$ cat src/rtl/soma_serial_nbit.sv
// soma_serial_nbit: bit-serial adder/subtractor. One full-adder cell and a
// carry flop process a WIDTH-bit operation LSB first, one bit per clock, with
// a start/done handshake toward the controlling FSM.
module soma_serial_nbit #(
    parameter int WIDTH = 8
) (
    input  logic             clk,
    input  logic             rst,
    input  logic             start,
    input  logic             sub,
    input  logic [WIDTH-1:0] a,
    input  logic [WIDTH-1:0] b,
    input  logic             cin,
    output logic [WIDTH-1:0] sum,
    output logic             carry,
    output logic             overflow,
    output logic             busy,
    output logic             done
);

    localparam int CW = $clog2(WIDTH) + 1;
    localparam logic [CW-1:0] LAST_BIT = CW'(WIDTH - 1);

    typedef enum logic [1:0] {
        IDLE,
        BUSY,
        DONE
    } state_t;

    state_t state, state_next;

    // Operand shift registers, running carry, partial result and bit counter.
    // The partial result keeps only WIDTH-1 bits; the MSB of the final sum is
    // the bit produced on the last BUSY cycle.
    logic [WIDTH-1:0] op_a;
    logic [WIDTH-1:0] op_b;
    logic             c;
    logic [WIDTH-2:0] res;
    logic [CW-1:0]    cnt;

    logic             accept;
    logic             last_bit;
    logic             bit_s;
    logic             bit_c;
    logic [WIDTH-1:0] res_next;

    // Full-adder cell on the current LSBs and the partial result after this bit.
    always_comb begin
        bit_s    = op_a[0] ^ op_b[0] ^ c;
        bit_c    = (op_a[0] & op_b[0]) | (op_a[0] & c) | (op_b[0] & c);
        res_next = {bit_s, res};
        last_bit = (cnt == LAST_BIT);
    end

    // Next-state and handshake decode.
    always_comb begin
        // NOTE: every output of this block gets a default first so no path
        // leaves a variable unassigned, which would infer a latch.
        state_next = state;
        busy       = 1'b0;
        done       = 1'b0;
        accept     = 1'b0;
        case (state)
            IDLE: begin
                if (start) begin
                    accept     = 1'b1;
                    state_next = BUSY;
                end
            end
            BUSY: begin
                busy = 1'b1;
                if (last_bit) begin
                    state_next = DONE;
                end
            end
            DONE: begin
                done = 1'b1;
                if (start) begin
                    accept     = 1'b1;
                    state_next = BUSY;
                end else begin
                    state_next = IDLE;
                end
            end
            default: state_next = IDLE;
        endcase
    end

    // State register; reset aborts any operation in flight.
    always_ff @(posedge clk) begin
        // NOTE: sequential state uses non-blocking assignments so every flop
        // samples pre-edge values regardless of statement order.
        if (rst) begin
            state <= IDLE;
        end else begin
            state <= state_next;
        end
    end

    // Operand load, serial bit processing and result capture on the MSB.
    always_ff @(posedge clk) begin
        if (rst) begin
            op_a     <= '0;
            op_b     <= '0;
            c        <= 1'b0;
            res      <= '0;
            cnt      <= '0;
            sum      <= '0;
            carry    <= 1'b0;
            overflow <= 1'b0;
        end else if (accept) begin
            op_a <= a;
            op_b <= sub ? ~b : b;
            c    <= sub ? 1'b1 : cin;
            res  <= '0;
            cnt  <= '0;
        end else if (state == BUSY) begin
            op_a <= op_a >> 1;
            op_b <= op_b >> 1;
            c    <= bit_c;
            res  <= res_next[WIDTH-1:1];
            cnt  <= cnt + 1'b1;
            if (last_bit) begin
                sum      <= res_next;
                carry    <= bit_c;
                overflow <= c ^ bit_c;
            end
        end
    end

endmodule
$ cat config.mk
export PLATFORM = asap7
export DESIGN_NAME = soma_serial_nbit
export DESIGN_NICKNAME = d
export VERILOG_FILES = /design/src/rtl/soma_serial_nbit.sv
export SDC_FILE = /design/constraint.sdc
export NUM_CORES = 1
export LEC_CHECK = 0
export BUFFER_PORTS_ARGS = -buffer_cell BUFx4_ASAP7_75t_R
export CORE_ASPECT_RATIO = 1.2
export CORE_MARGIN = 1.5
export CORE_UTILIZATION = 47
export CORNER = TC
export CTS_CLUSTER_SIZE = 10
export DETAILED_ROUTE_END_ITERATION = 7
export GPL_TIMING_DRIVEN = 0
export PLACE_DENSITY_LB_ADDON = 0.15
export REMOVE_ABC_BUFFERS = 1
export SYNTH_ARGS = -nofsm -noshare
export SYNTH_HDL_FRONTEND = slang
export SYNTH_SLANG_ARGS = --single-unit
$ cat constraint.sdc
# times in ps, capacitances in fF
create_clock -name clk -period 331 [get_ports clk]
set_input_delay 16.55 -clock clk [delete_from_list [all_inputs] [get_ports clk]]
set_output_delay 16.55 -clock clk [all_outputs]
set_load 0.5 [all_outputs]
==> metrics.md, run 1 <==
| Metric | Value |
|---|---|
| Syn Area/Cell | `0.148 um^2` |
| Seq. cell area | `around 12 um^2` |
| Number of max-slew violations in the final report | `0` |
| Relative slew slack | `65.4%` |
| Clock share of power | `25.5%` |
| Worst path required time | `roughly 310 ps` |
| Largest net degree at the start of global routing | `29` |
| Overflow after GRT | `0` |
| Final routed DRC violation total | `0` |
| Area taken by multi-input logic gates | `around 14 um^2` |
| Worst EP arrival | `277 ps` |
| Critical Path Start | `state[1]` |
| CP Class | `register to output pin` |
| Dpl cells | `264` |
| CTS tree | `done` |
| Worst ir drop on vdd | `1.98 mV` |
| Setup_tns | `0 ps` |
| R2r worst-path depth | `3` |
| Total track usage | `approximately 5.4%` |
| Via count | `1774` |
| Post-synthesis sequential area ratio | `a little over two fifths` |
| Vias per Instance | `6.43` |
| Die Ht | `11.5 um` |
| Clock Latency Late Sink | `~53 ps` |
| Endpoints failing setup | `0` |
| Least-Margin Pin Slew | `111 ps` |
| Period minus WS final | `around 290 ps` |
| Die area | `115 um^2` |
| Main synth FF type | `DFFHQNx1` |
| Max frequency | `3400 MHz` |
| Post-route cell area | `32.7 um^2` |
| Non-filler cells, final | `approximately 280` |
| Sw frac | `26.6%` |
| CP cell instances | `NAND2x2 > INVx1 > BUFx4` |
| Vias in the first global route | `between 1500 and 2000` |
| Post-DRT Antenna Nets | `0` |
| Critical path's top delay family | `flip-flops` |
| Global-route wire length before repair | `822 um` |
| NetSw | `0.0748 mW` |
| Syn. warnings | `1` |
| Placed Area | `31.7 um^2` |
| WL final | `479 um` |
| Yosys reg bits | `40` |
| Longest Clk Path Bufs | `2` |
| Crit. path cell count | `3` |
| # port buffers | `32` |
| Maximum level of the CTS H-tree | `2` |
| Die X | `10.1 um` |
| Number of top-level design ports | `33` |
| Hold Path Class | `input pin to register` |
| Setup crit end | `busy` |
| Worst clock skew | `4.55 ps` |
| Combinational power share | `18.2%` |
| Status | `finished clean` |
| Critical R2R Capture | `overflow` |
| Worst Setup Start Kind | `register` |
| Nets | `237` |
| Fraction of layout cells with a size suffix above 1 | `35.6%` |
| GP Congestion | `0.499` |
| Period utilisation layout | `roughly nine tenths` |
| Worst r2r src | `state[1]` |
| Clk root buf | `BUFx2` |
| Fin worst setup slack | `37.1 ps` |
| Hold slack | `4.45 ps` |
| Drt pass-1 iters | `2` |
| Internal power | `0.206 mW` |
| Core area | `56.9 um^2` |
| Max-capacitance violation count | `0` |
| Library cells used by synthesis | `26` |
| Worst-path clk slew | `about 36 ps` |
| Synth Cell Area | `28.0 um^2` |
| Starting Density | `49.3%` |
| CTS buffer count | `5` |
| Site row count | `30` |
| Routed length per instance | `1.74 um` |
| Total power | `0.281 mW` |
| Hpwl dp | `348 um` |
| Fillers | `slightly above 300` |
| Sink Count | `40` |
| Ant diodes | `0` |
| Area growth from synthesis to layout | `16.6%` |
| Critical Path Slowest Stage Cell | `DFFHQNx2` |
| Critical-path maximum fanout | `28` |
| Post-Place Worst Slack | `-32.8 ps` |
| Post-layout util | `57.5%` |
| Slowest cell delay on critical path | `roughly 110 ps` |
| Fin. Hold Viols | `0` |
| DR iter-0 viols | `31` |
| CP endpoint kind | `output pin` |
| Fraction of registers with async set/reset | `0%` |
| P per Cell Area | `approximately 8600 nW/um^2` |
| RSZ-0062 raised after global routing | `no` |
| Worst R2R Setup Slack | `between 30 and 40 ps` |
| CP Buf/Inv Count | `2` |
| Syn Inst Count | `189` |
| Pleak | `25.5 nW` |
| Sequential power share | `56.4%` |
[worst min-delay path, stage by stage]
cell and delay (ps):
BUFx4 22, INVx1 7, AO32x1 21, AOI211x1 10
[final cells by class]
class                   instances  area share [%]
clock buffers                   8            1.92
inverters                      29            4.01
multi-input cells             103            42.0
flip-flops and latches         40            35.8
well taps                      60            5.35
repair buffers                 36            11.0
[cell families (layout without fill, tap and decap cells)]
| group | count (synthesis) | count (layout) | share of synthesized area, % |
|---|---|---|---|
| AOI/OAI and AO/OA | 62 | 62 | 33.1 |
| xor gates and xnor gates | 9 | 9 | 5.15 |
| adders and majority gates | 1 | 1 | 0.728 |
| buffers and inverters | 46 | 73 | 9.46 |
| DFF | 40 | 40 | 41.6 |
| and+or+nand+nor | 31 | 31 | 9.93 |
[placed cells by master (no fill, tap or decap), types with 2 or more instances in the layout]
cell type	count
AND3x1	14
XNOR2x2	7
AO32x1	16
BUFx2	9
OR3x1	4
XOR2x2	2
NOR2x1	4
DFFHQNx2	2
DFFHQNx1	38
BUFx4	32
OA21x2	6
INVx1	27
AOI211x1	19
AO21x1	2
BUFx3	2
AOI221x1	10
OA211x2	5
OAI21x1	2
AND2x2	5
[what timing repair did]
| item | 4_1_cts | 5_1_grt |
|---|---|---|
| hold endpoints to repair | 6 | 1 |
| resized for setup | 2 | 1 |
| hold buffers | 1 | 1 |
| setup buffers | 0 | 2 |
| endpoints found under the setup margin | 16 | 3 |
[power by group through the flow]
| stage | registers, mW | clock network (mW) | logic, mW |
|---|---|---|---|
| final | 0.158 | 0.0715 | 0.0511 |
| after global routing | 0.159 | 0.0760 | 0.0537 |
| after CTS | 0.160 | 0.0722 | 0.0492 |
| after detailed placement | 0.166 | 0 | 0.0488 |
| after global placement | 0.166 | 0 | 0.0483 |
| after floorplan | 0.165 | 0 | 0.0357 |
[flip-flops by register name (all words and copies together) (netlist names)]
name      count
op_b          8
carry         1
sum           8
op_a          8
overflow      1
cnt           4
state         2
c             1
res           7
[worst min path at each step]
| stage | endpoint | start | depth (start not counted) | slack, ps |
|---|---|---|---|---|
| floorplan | op_a[1] | rst | 1 | 12 |
| finish | op_a[3] | a[3] | 4 | 4 |
| global route | op_a[3] | a[3] | 4 | 2 |
| global placement | op_b[1] | op_b[1] | 1 | 57 |
| CTS | op_a[6] | a[6] | 3 | 3 |
| detailed placement | op_b[3] | op_b[3] | 1 | 58 |
[per-layer routing]
| layer | track usage, % | wire length [um] | up-vias |
|---|---|---|---|
| M6 | 0 | 0 | 0 |
| M3 | 11.3 | 244 | 72 |
| M7 | 0 | 0 | - |
| M4 | 2.35 | 31 | 20 |
| M2 | 10.7 | 186 | 952 |
| M1 | - | - | 730 |
| M5 | 1.77 | 16 | 0 |
[cell usage after synthesis (2+ instances only)]
library cell	instances	area share, %
AND2x2	5	1.6
AND3x1	14	4.4
AO21x1	2	0.62
AO32x1	16	6.7
AOI211x1	19	12
AOI221x1	10	7.3
BUFx2	13	3.4
BUFx3	3	0.94
DFFHQNx1	40	42
INVx1	28	4.4
NOR2x1	4	1.2
OA211x2	5	2.1
OA21x2	6	2.2
OAI21x1	2	0.83
OR3x1	4	1.2
XNOR2x2	7	4.0
XOR2x2	2	1.1
Power figures use the tool's default switching activity.
==> run 2: changes to the inputs <==
--- a/config.mk
+++ b/config.mk
@@ -5,6 +5,7 @@
 export SDC_FILE = /design/constraint.sdc
 export NUM_CORES = 1
 export LEC_CHECK = 0
+export ABC_AREA = 1
 export BUFFER_PORTS_ARGS = -buffer_cell BUFx4_ASAP7_75t_R
 export CORE_ASPECT_RATIO = 1.2
 export CORE_MARGIN = 1.5
==> run 2 against run 1 <==
Sequential share of layout area decreased by 3.2 points. Power increased by 3.3%. Utilization is 1.0 points lower. Final cell count rose by 16%. Combinational power is 18% higher. Clock power rose by 0.6%. Global-route usage is 0.47 points lower. Critical path type is now register to register. Routed wire length down 5.4%. Count of clock-buffer cells in the layout unchanged.
==> metrics.md, run 2 <==
| Metric | Value |
|---|---|
| Status | `finished clean` |
| Library cells used by synthesis | `26 (unchanged)` |
| Fraction of layout cells with a size suffix above 1 | `26.5% (-9.2 points)` |
| CP endpoint kind | `register` |
| Biggest regs | `op_a x8, op_b x8, sum x8` |
| Worst-path clk slew | `34 ps (about the same)` |
| Syn. warnings | `1 (unchanged)` |
| Area taken by multi-input logic gates | `16.3 um^2 (+19%)` |
| Die area | `123 um^2 (+7.0%)` |
| DR iter-0 viols | `18 (-42%)` |
| Max-capacitance violation count | `0 (unchanged)` |
| Worst ir drop on vdd | `1.83 mV (-7.3%)` |
| Most common cell after layout, fill and taps aside | `DFFHQNx1` |
| P per Cell Area | `8110 nW/um^2 (-5.7%)` |
| Critical Path Slowest Stage Cell | `NOR2x2` |
| Fin. Hold Viols | `0 (unchanged)` |
| WL final | `453 um (-5.4%)` |
| M3 routed WL | `215 um (-12%)` |
| Largest net degree at the start of global routing | `29 (unchanged)` |
| Routed length per instance | `1.41 um (-19%)` |
| Number of top-level design ports | `33 (unchanged)` |
| Drt pass-1 iters | `2 (unchanged)` |
| Post-layout util | `56.5% (-1.0 points)` |
| Hold Path Class | `input pin to register` |
| # port buffers | `32 (unchanged)` |
| WL M4 | `32 um (+3.2%)` |
| # resized after CTS | `0 (-2)` |
| Dpl cells | `305 (+16%)` |
| Number of max-slew violations in the final report | `0 (unchanged)` |
| CTS tree | `done` |
| Fraction of registers with async set/reset | `0% (unchanged)` |
| Syn Area/Cell | `0.138 um^2 (-6.9%)` |
| Most frequent cells in the layout | `40 x DFFHQNx1, 32 x BUFx4, 31 x INVx1, 26 x AOI21x1, 24 x NOR2x1` |
| Critical-path maximum fanout | `27 (-3.6%)` |
| Synth cell count leaders | `40 x DFFHQNx1, 31 x INVx1, 26 x AOI21x1` |
| Area leader, netlist | `DFFHQNx1` |
| Nets | `278 (+17%)` |
| Clock Latency Late Sink | `53 ps (about the same)` |
| Largest cells by area after synthesis | `DFFHQNx1 38%, AOI21x1 9.8%, NOR2x1 6.8%` |
| CP Class | `register to register` |
| Main synth FF type | `DFFHQNx1` |
| M2 wire length | `188 um (+1.1%)` |
| Max frequency | `3170 MHz (-6.7%)` |
| Area growth from synthesis to layout | `16.4%` |
| Syn Inst Count | `223 (+18%)` |
| Endpoints failing setup | `0 (unchanged)` |
| Least-Margin Pin Slew | `162 ps (+51.4 ps)` |
| GP Congestion | `0.499 (about the same)` |
| Most common cell in the synthesized netlist | `DFFHQNx1` |
| Ant diodes | `0 (unchanged)` |
| CTS buffer count | `5 (unchanged)` |
| Worst Setup Start Kind | `register` |
| Post-synthesis sequential area ratio | `37.9% (-3.7 points)` |
| Worst path required time | `372 ps (+58 ps)` |
| Core area | `63.5 um^2 (+12%)` |
| Period minus WS final | `315 ps (+21.3 ps)` |
| Site row count | `32 (+6.7%)` |
| Overflow after GRT | `0 (unchanged)` |
| CP cell instances | `INVx2 > NOR2x2 > NOR2x2 > AO21x1 > NOR2x1` |
| Hpwl dp | `319 um (-8.2%)` |
| Via count | `1815 (+2.3%)` |
| Yosys reg bits | `40 (unchanged)` |
| Relative slew slack | `49.3% (-16 points)` |
| Sink Count | `40 (unchanged)` |
| Global-route wire length before repair | `800 um (-2.7%)` |
| RSZ-0062 raised after global routing | `no` |
| CP dominant cell by count | `NOR2x2` |
| Slowest cell delay on critical path | `77 ps (-34 ps)` |
| Final routed DRC violation total | `0 (unchanged)` |
| Total track usage | `4.91% (-0.47 points)` |
| Worst clock skew | `4.24 ps (-0.309 ps)` |
| Longest Clk Path Bufs | `2 (unchanged)` |
| Clk root buf | `BUFx2` |
| Pleak | `27.8 nW (+8.9%)` |
| Die Ht | `11.9 um (+3.6%)` |
| Vias in the first global route | `1795 (-2.1%)` |
| Non-filler cells, final | `321 (+16%)` |
| Fillers | `350 (+14%)` |
| Die X | `10.4 um (+3.4%)` |
| Top cell type's share of synthesized area | `37.9% (-3.7 points)` |
| Synth Cell Area | `30.8 um^2 (+9.8%)` |
| Seq. cell area | `11.7 um^2 (-0.25%)` |
| Setup_tns | `0 ps (unchanged)` |
| Maximum level of the CTS H-tree | `2 (unchanged)` |
| Total power | `0.290 mW (+3.3%)` |
| Vias per Instance | `5.65 (-12%)` |
| Post-DRT Antenna Nets | `0 (unchanged)` |
| Period utilisation layout | `95.2% (+6.4 points)` |
| Worst EP arrival | `356 ps (+79 ps)` |
| Starting Density | `48.5% (-0.78 points)` |
## run 2: cell types whose count changed after synthesis, moves of 8 or more
cell and delta:
AND3x1 -10, AO32x1 -16, AOI211x1 -11, AOI21x1 +26
BUFx2 -8, NAND2x1 +12, NAND3x1 +10, NOR2x1 +20
OAI21x1 +15
## run 2: cells by family after synthesis
kind of cell	Yosys count	synth area share, %
xor gates and xnor gates	9	4.69
adders and majority gates	1	0.663
buffers and inverters	48	9.19
and+or+nand+nor	57	19.3
DFF	40	37.9
AOI/OAI and AO/OA	68	28.3
## run 2: timing repair
item | 4_1_cts | 5_1_grt
hold endpoints to repair | 15 | 0
setup buffers | 0 | 0
hold buffers | 8 | 0
## run 2: worst paths after layout
kind,cells past startpoint,to,slack (ps),from
max,5,op_b[5],16,state[1]
max reg2reg,5,op_b[5],16,state[1]
min reg2reg,1,res[6],57,res[6]
min,4,op_a[7],4,a[7]
## run 2: area by class of cell
cell class                      count  share of cell area (%)
Multi-Input combinational cell    135                    45.5
Sequential cell                    40                    32.5
Tap cell                           64                    5.21
Timing Repair Buffer               40                    10.7
Inverter                           34                    4.27
Clock buffer                        8                    1.75
## run 2: worst max-delay path, delay by kind of cell (launching register included)
| kind | cells | cell delay, ps |
|---|---|---|
| AO/OA/AOI/OAI | 1 | 41 |
| AND/OR/NAND/NOR | 3 | 160 |
| flip-flops | 1 | 76 |
| buffers and inverters | 1 | 19 |
## run 2: per-stage QoR
stage | cell area [um^2] | setup slack (ps) | hold slack [ps]
2_1_floorplan | 29.5 | 51.4 | 11.3
3_3_place_gp | 34.6 | 16.1 | 49.3
3_5_place_dp | 34.6 | 15.6 | 49.2
4_1_cts | 35.8 | 13.4 | 2.23
5_1_grt | 35.8 | 1.15 | 0.103
6_report | 35.8 | 15.8 | 3.79
## run 2: layer usage
metal | vias to the layer above | track usage, % | part of all wire [%]
M7 | - | 0 | 0
M6 | 0 | 0 | 0
M5 | 0 | 1.78 | 3.5
M4 | 16 | 2.43 | 7.1
M3 | 57 | 9.82 | 47
M2 | 954 | 9.90 | 42
M1 | 788 | - | -
## run 2: power breakdown
part / leakage (nW) / internal (mW) / switching (mW)
clock network: 0.614 / 0.0268 / 0.0451
logic: 18.2 / 0.0247 / 0.0354
registers: 8.90 / 0.153 / 0.00571
total: 27.8 / 0.204 / 0.0863
==> run 3: changes to the inputs <==
--- a/config.mk
+++ b/config.mk
@@ -13,9 +13,11 @@
 export CORNER = TC
 export CTS_CLUSTER_SIZE = 10
 export DETAILED_ROUTE_END_ITERATION = 7
+export GPL_ROUTABILITY_DRIVEN = 0
 export GPL_TIMING_DRIVEN = 0
 export PLACE_DENSITY_LB_ADDON = 0.15
 export REMOVE_ABC_BUFFERS = 1
+export SETUP_SLACK_MARGIN = 30.0
 export SYNTH_ARGS = -nofsm -noshare
 export SYNTH_HDL_FRONTEND = slang
 export SYNTH_SLANG_ARGS = --single-unit
==> run 3 against run 2 <==
Sequential share of layout area is 0.37 points lower. Combinational power is 4.0% higher. Register-to-register slack better by 38 ps. Non-clock buffer count is 3 higher. Flip-flop and latch count stayed put. Power is 0.88% higher. Critical path depth stayed put. Setup slack better by 38 ps. Die area stayed put. First-iteration DRC count is 56% lower. Critical endpoint unchanged.
==> metrics.md, run 3 (synthesis results as in run 2) <==
| Metric | Value |
|---|---|
| Critical path's top delay family | `simple AND/OR/NAND/NOR gates` |
| Placed Area | `34.6 um^2 (unchanged)` |
| Vias in the first global route | `1800 (+0.28%)` |
| Number of top-level design ports | `33 (unchanged)` |
| Worst ir drop on vdd | `1.89 mV (+3.1%)` |
| Die area | `123 um^2 (unchanged)` |
| Relative slew slack | `48.9% (-0.49 points)` |
| CP Class | `register to register` |
| Starting Density | `48.5% (unchanged)` |
| Slowest cell delay on critical path | `88 ps (+12 ps)` |
| Status | `finished clean` |
| Nets | `282 (+1.4%)` |
| Period minus WS final | `277 ps (-37.8 ps)` |
| Most common cell after layout, fill and taps aside | `DFFHQNx1` |
| Die X | `10.4 um (unchanged)` |
| CP dominant cell by count | `NOR2x1` |
| Ant diodes | `0 (unchanged)` |
| Drt pass-1 iters | `2 (unchanged)` |
| Setup crit end | `op_b[5]` |
| Final routed DRC violation total | `0 (unchanged)` |
| RSZ-0062 raised after global routing | `no` |
| Core area | `63.5 um^2 (unchanged)` |
| Post-route cell area | `36.2 um^2 (+1.1%)` |
| CTS tree | `done` |
| Endpoints failing setup | `0 (unchanged)` |
| Max frequency | `3610 MHz (+14%)` |
| # resized after CTS | `0 (unchanged)` |
| Total power | `0.293 mW (+0.88%)` |
| Worst Setup Start Kind | `register` |
| Worst r2r src | `state[0]` |
| Hold Path Class | `input pin to register` |
| Number of max-slew violations in the final report | `0 (unchanged)` |
| Worst-path clk slew | `34 ps (about the same)` |
| Sink Count | `40 (unchanged)` |
| CP endpoint kind | `register` |
| Critical Path Slowest Stage Cell | `DFFHQNx1` |
| Worst R2R Setup Slack | `54 ps (+38 ps)` |
| Via count | `1859 (+2.4%)` |
| Fraction of layout cells with a size suffix above 1 | `27.2% (+0.74 points)` |
| CP Buf/Inv Count | `1 (unchanged)` |
| Global-route wire length before repair | `803 um (+0.38%)` |
| Setup_tns | `0 ps (unchanged)` |
| Least-Margin Pin Slew | `164 ps (+1.56 ps)` |
| Overflow after GRT | `0 (unchanged)` |
| Die Ht | `11.9 um (unchanged)` |
| CTS buffer count | `5 (unchanged)` |
| Period utilisation layout | `83.8% (-11 points)` |
| P per Cell Area | `8090 nW/um^2 (-0.25%)` |
| Crit. path cell count | `5 (unchanged)` |
| Vias per Instance | `5.72 (+1.2%)` |
| Biggest regs | `op_a x8, op_b x8, sum x8` |
| Longest Clk Path Bufs | `2 (unchanged)` |
| Area growth from synthesis to layout | `17.7%` |
| CP cell instances | `INVx2 > NAND2x2 > OA21x2 > NOR2x1 > NOR2x1` |
| R2r worst-path depth | `5 (unchanged)` |
| Post-layout util | `57.1% (+0.64 points)` |
| Fin. Hold Viols | `0 (unchanged)` |
| Pleak | `28.2 nW (+1.7%)` |
| Worst clock skew | `4.29 ps (+0.0533 ps)` |
| Critical R2R Capture | `op_b[5]` |
| Clock Latency Late Sink | `53 ps (about the same)` |
| Critical-path maximum fanout | `28 (+3.7%)` |
| Worst EP arrival | `319 ps (-38 ps)` |
| WL final | `467 um (+3.1%)` |
| Site row count | `32 (unchanged)` |
| Hpwl dp | `319 um (unchanged)` |
| DR iter-0 viols | `8 (-10)` |
| Routed length per instance | `1.44 um (+1.8%)` |
| Post-DRT Antenna Nets | `0 (unchanged)` |
| Critical Path Start | `state[0]` |
| Most frequent cells in the layout | `40 x DFFHQNx1, 32 x BUFx4, 31 x INVx1, 26 x AOI21x1, 25 x NOR2x1` |
| Worst path required time | `372 ps (about the same)` |
| Clk root buf | `BUFx2` |
| Maximum level of the CTS H-tree | `2 (unchanged)` |
| Largest net degree at the start of global routing | `29 (unchanged)` |
| # port buffers | `32 (unchanged)` |
| Hold slack | `3.47 ps (-0.321 ps)` |
| Total track usage | `4.93% (+0.017 points)` |
| Max-capacitance violation count | `0 (unchanged)` |
| Fillers | `348 (-0.57%)` |
run 3: power by group:
| group | internal, mW | switching, mW |
|---|---|---|
| clock network | 0.0268 | 0.0451 |
| registers | 0.153 | 0.00588 |
| logic | 0.0265 | 0.0360 |
run 3: through the flow:
step	std cells	setup slack [ps]
2_1_floorplan	209	51.4
3_3_place_gp	305	16.1
3_5_place_dp	305	15.6
6_report	325	53.7
5_1_grt	325	45.4
4_1_cts	324	30.7
run 3: worst min path at each step:
stage	startpoint	to	depth (start not counted)	slack, ps
after floorplan	rst	c	1	11
after global placement	a[7]	op_a[7]	3	49
after detailed placement	a[7]	op_a[7]	3	49
after CTS	a[7]	op_a[7]	4	2
after global routing	a[7]	op_a[7]	4	0.1
final	a[7]	op_a[7]	4	3
run 3: worst reg2reg max path, stage by stage (launching register included):
cell      delay (ps)
DFFHQNx1          88
INVx2             24
NAND2x2           69
OA21x2            62
NOR2x1            12
NOR2x1            11
run 3: layout make-up:
cell class | instances | area [um^2] | area share [%]
inverters | 34 | 1.53 | 4.22
clock buffers | 8 | 0.627 | 1.73
well taps | 64 | 1.87 | 5.15
flip-flops and latches | 40 | 11.7 | 32.2
multi-input cells | 136 | 16.4 | 45.2
repair buffers | 43 | 4.17 | 11.5
run 3: timing repair:
action	in CTS	in global routing
pin swaps	1	0
setup endpoints to repair	7	5
cloned	0	1
hold endpoints to repair	15	0
hold buffers	8	0
setup buffers	3	0
run 3: routing by layer:
metal  routed length [um]  track usage (%)  share of wire, %  vias to the layer above
M3                    219             9.71                47                       65
M1                      -                -                 -                      797
M5                     17             1.78               3.6                        0
M7                      0                0                 0                        -
M6                      0                0                 0                        0
M2                    192             10.1                41                      981
M4                     37             2.46               7.9                       16
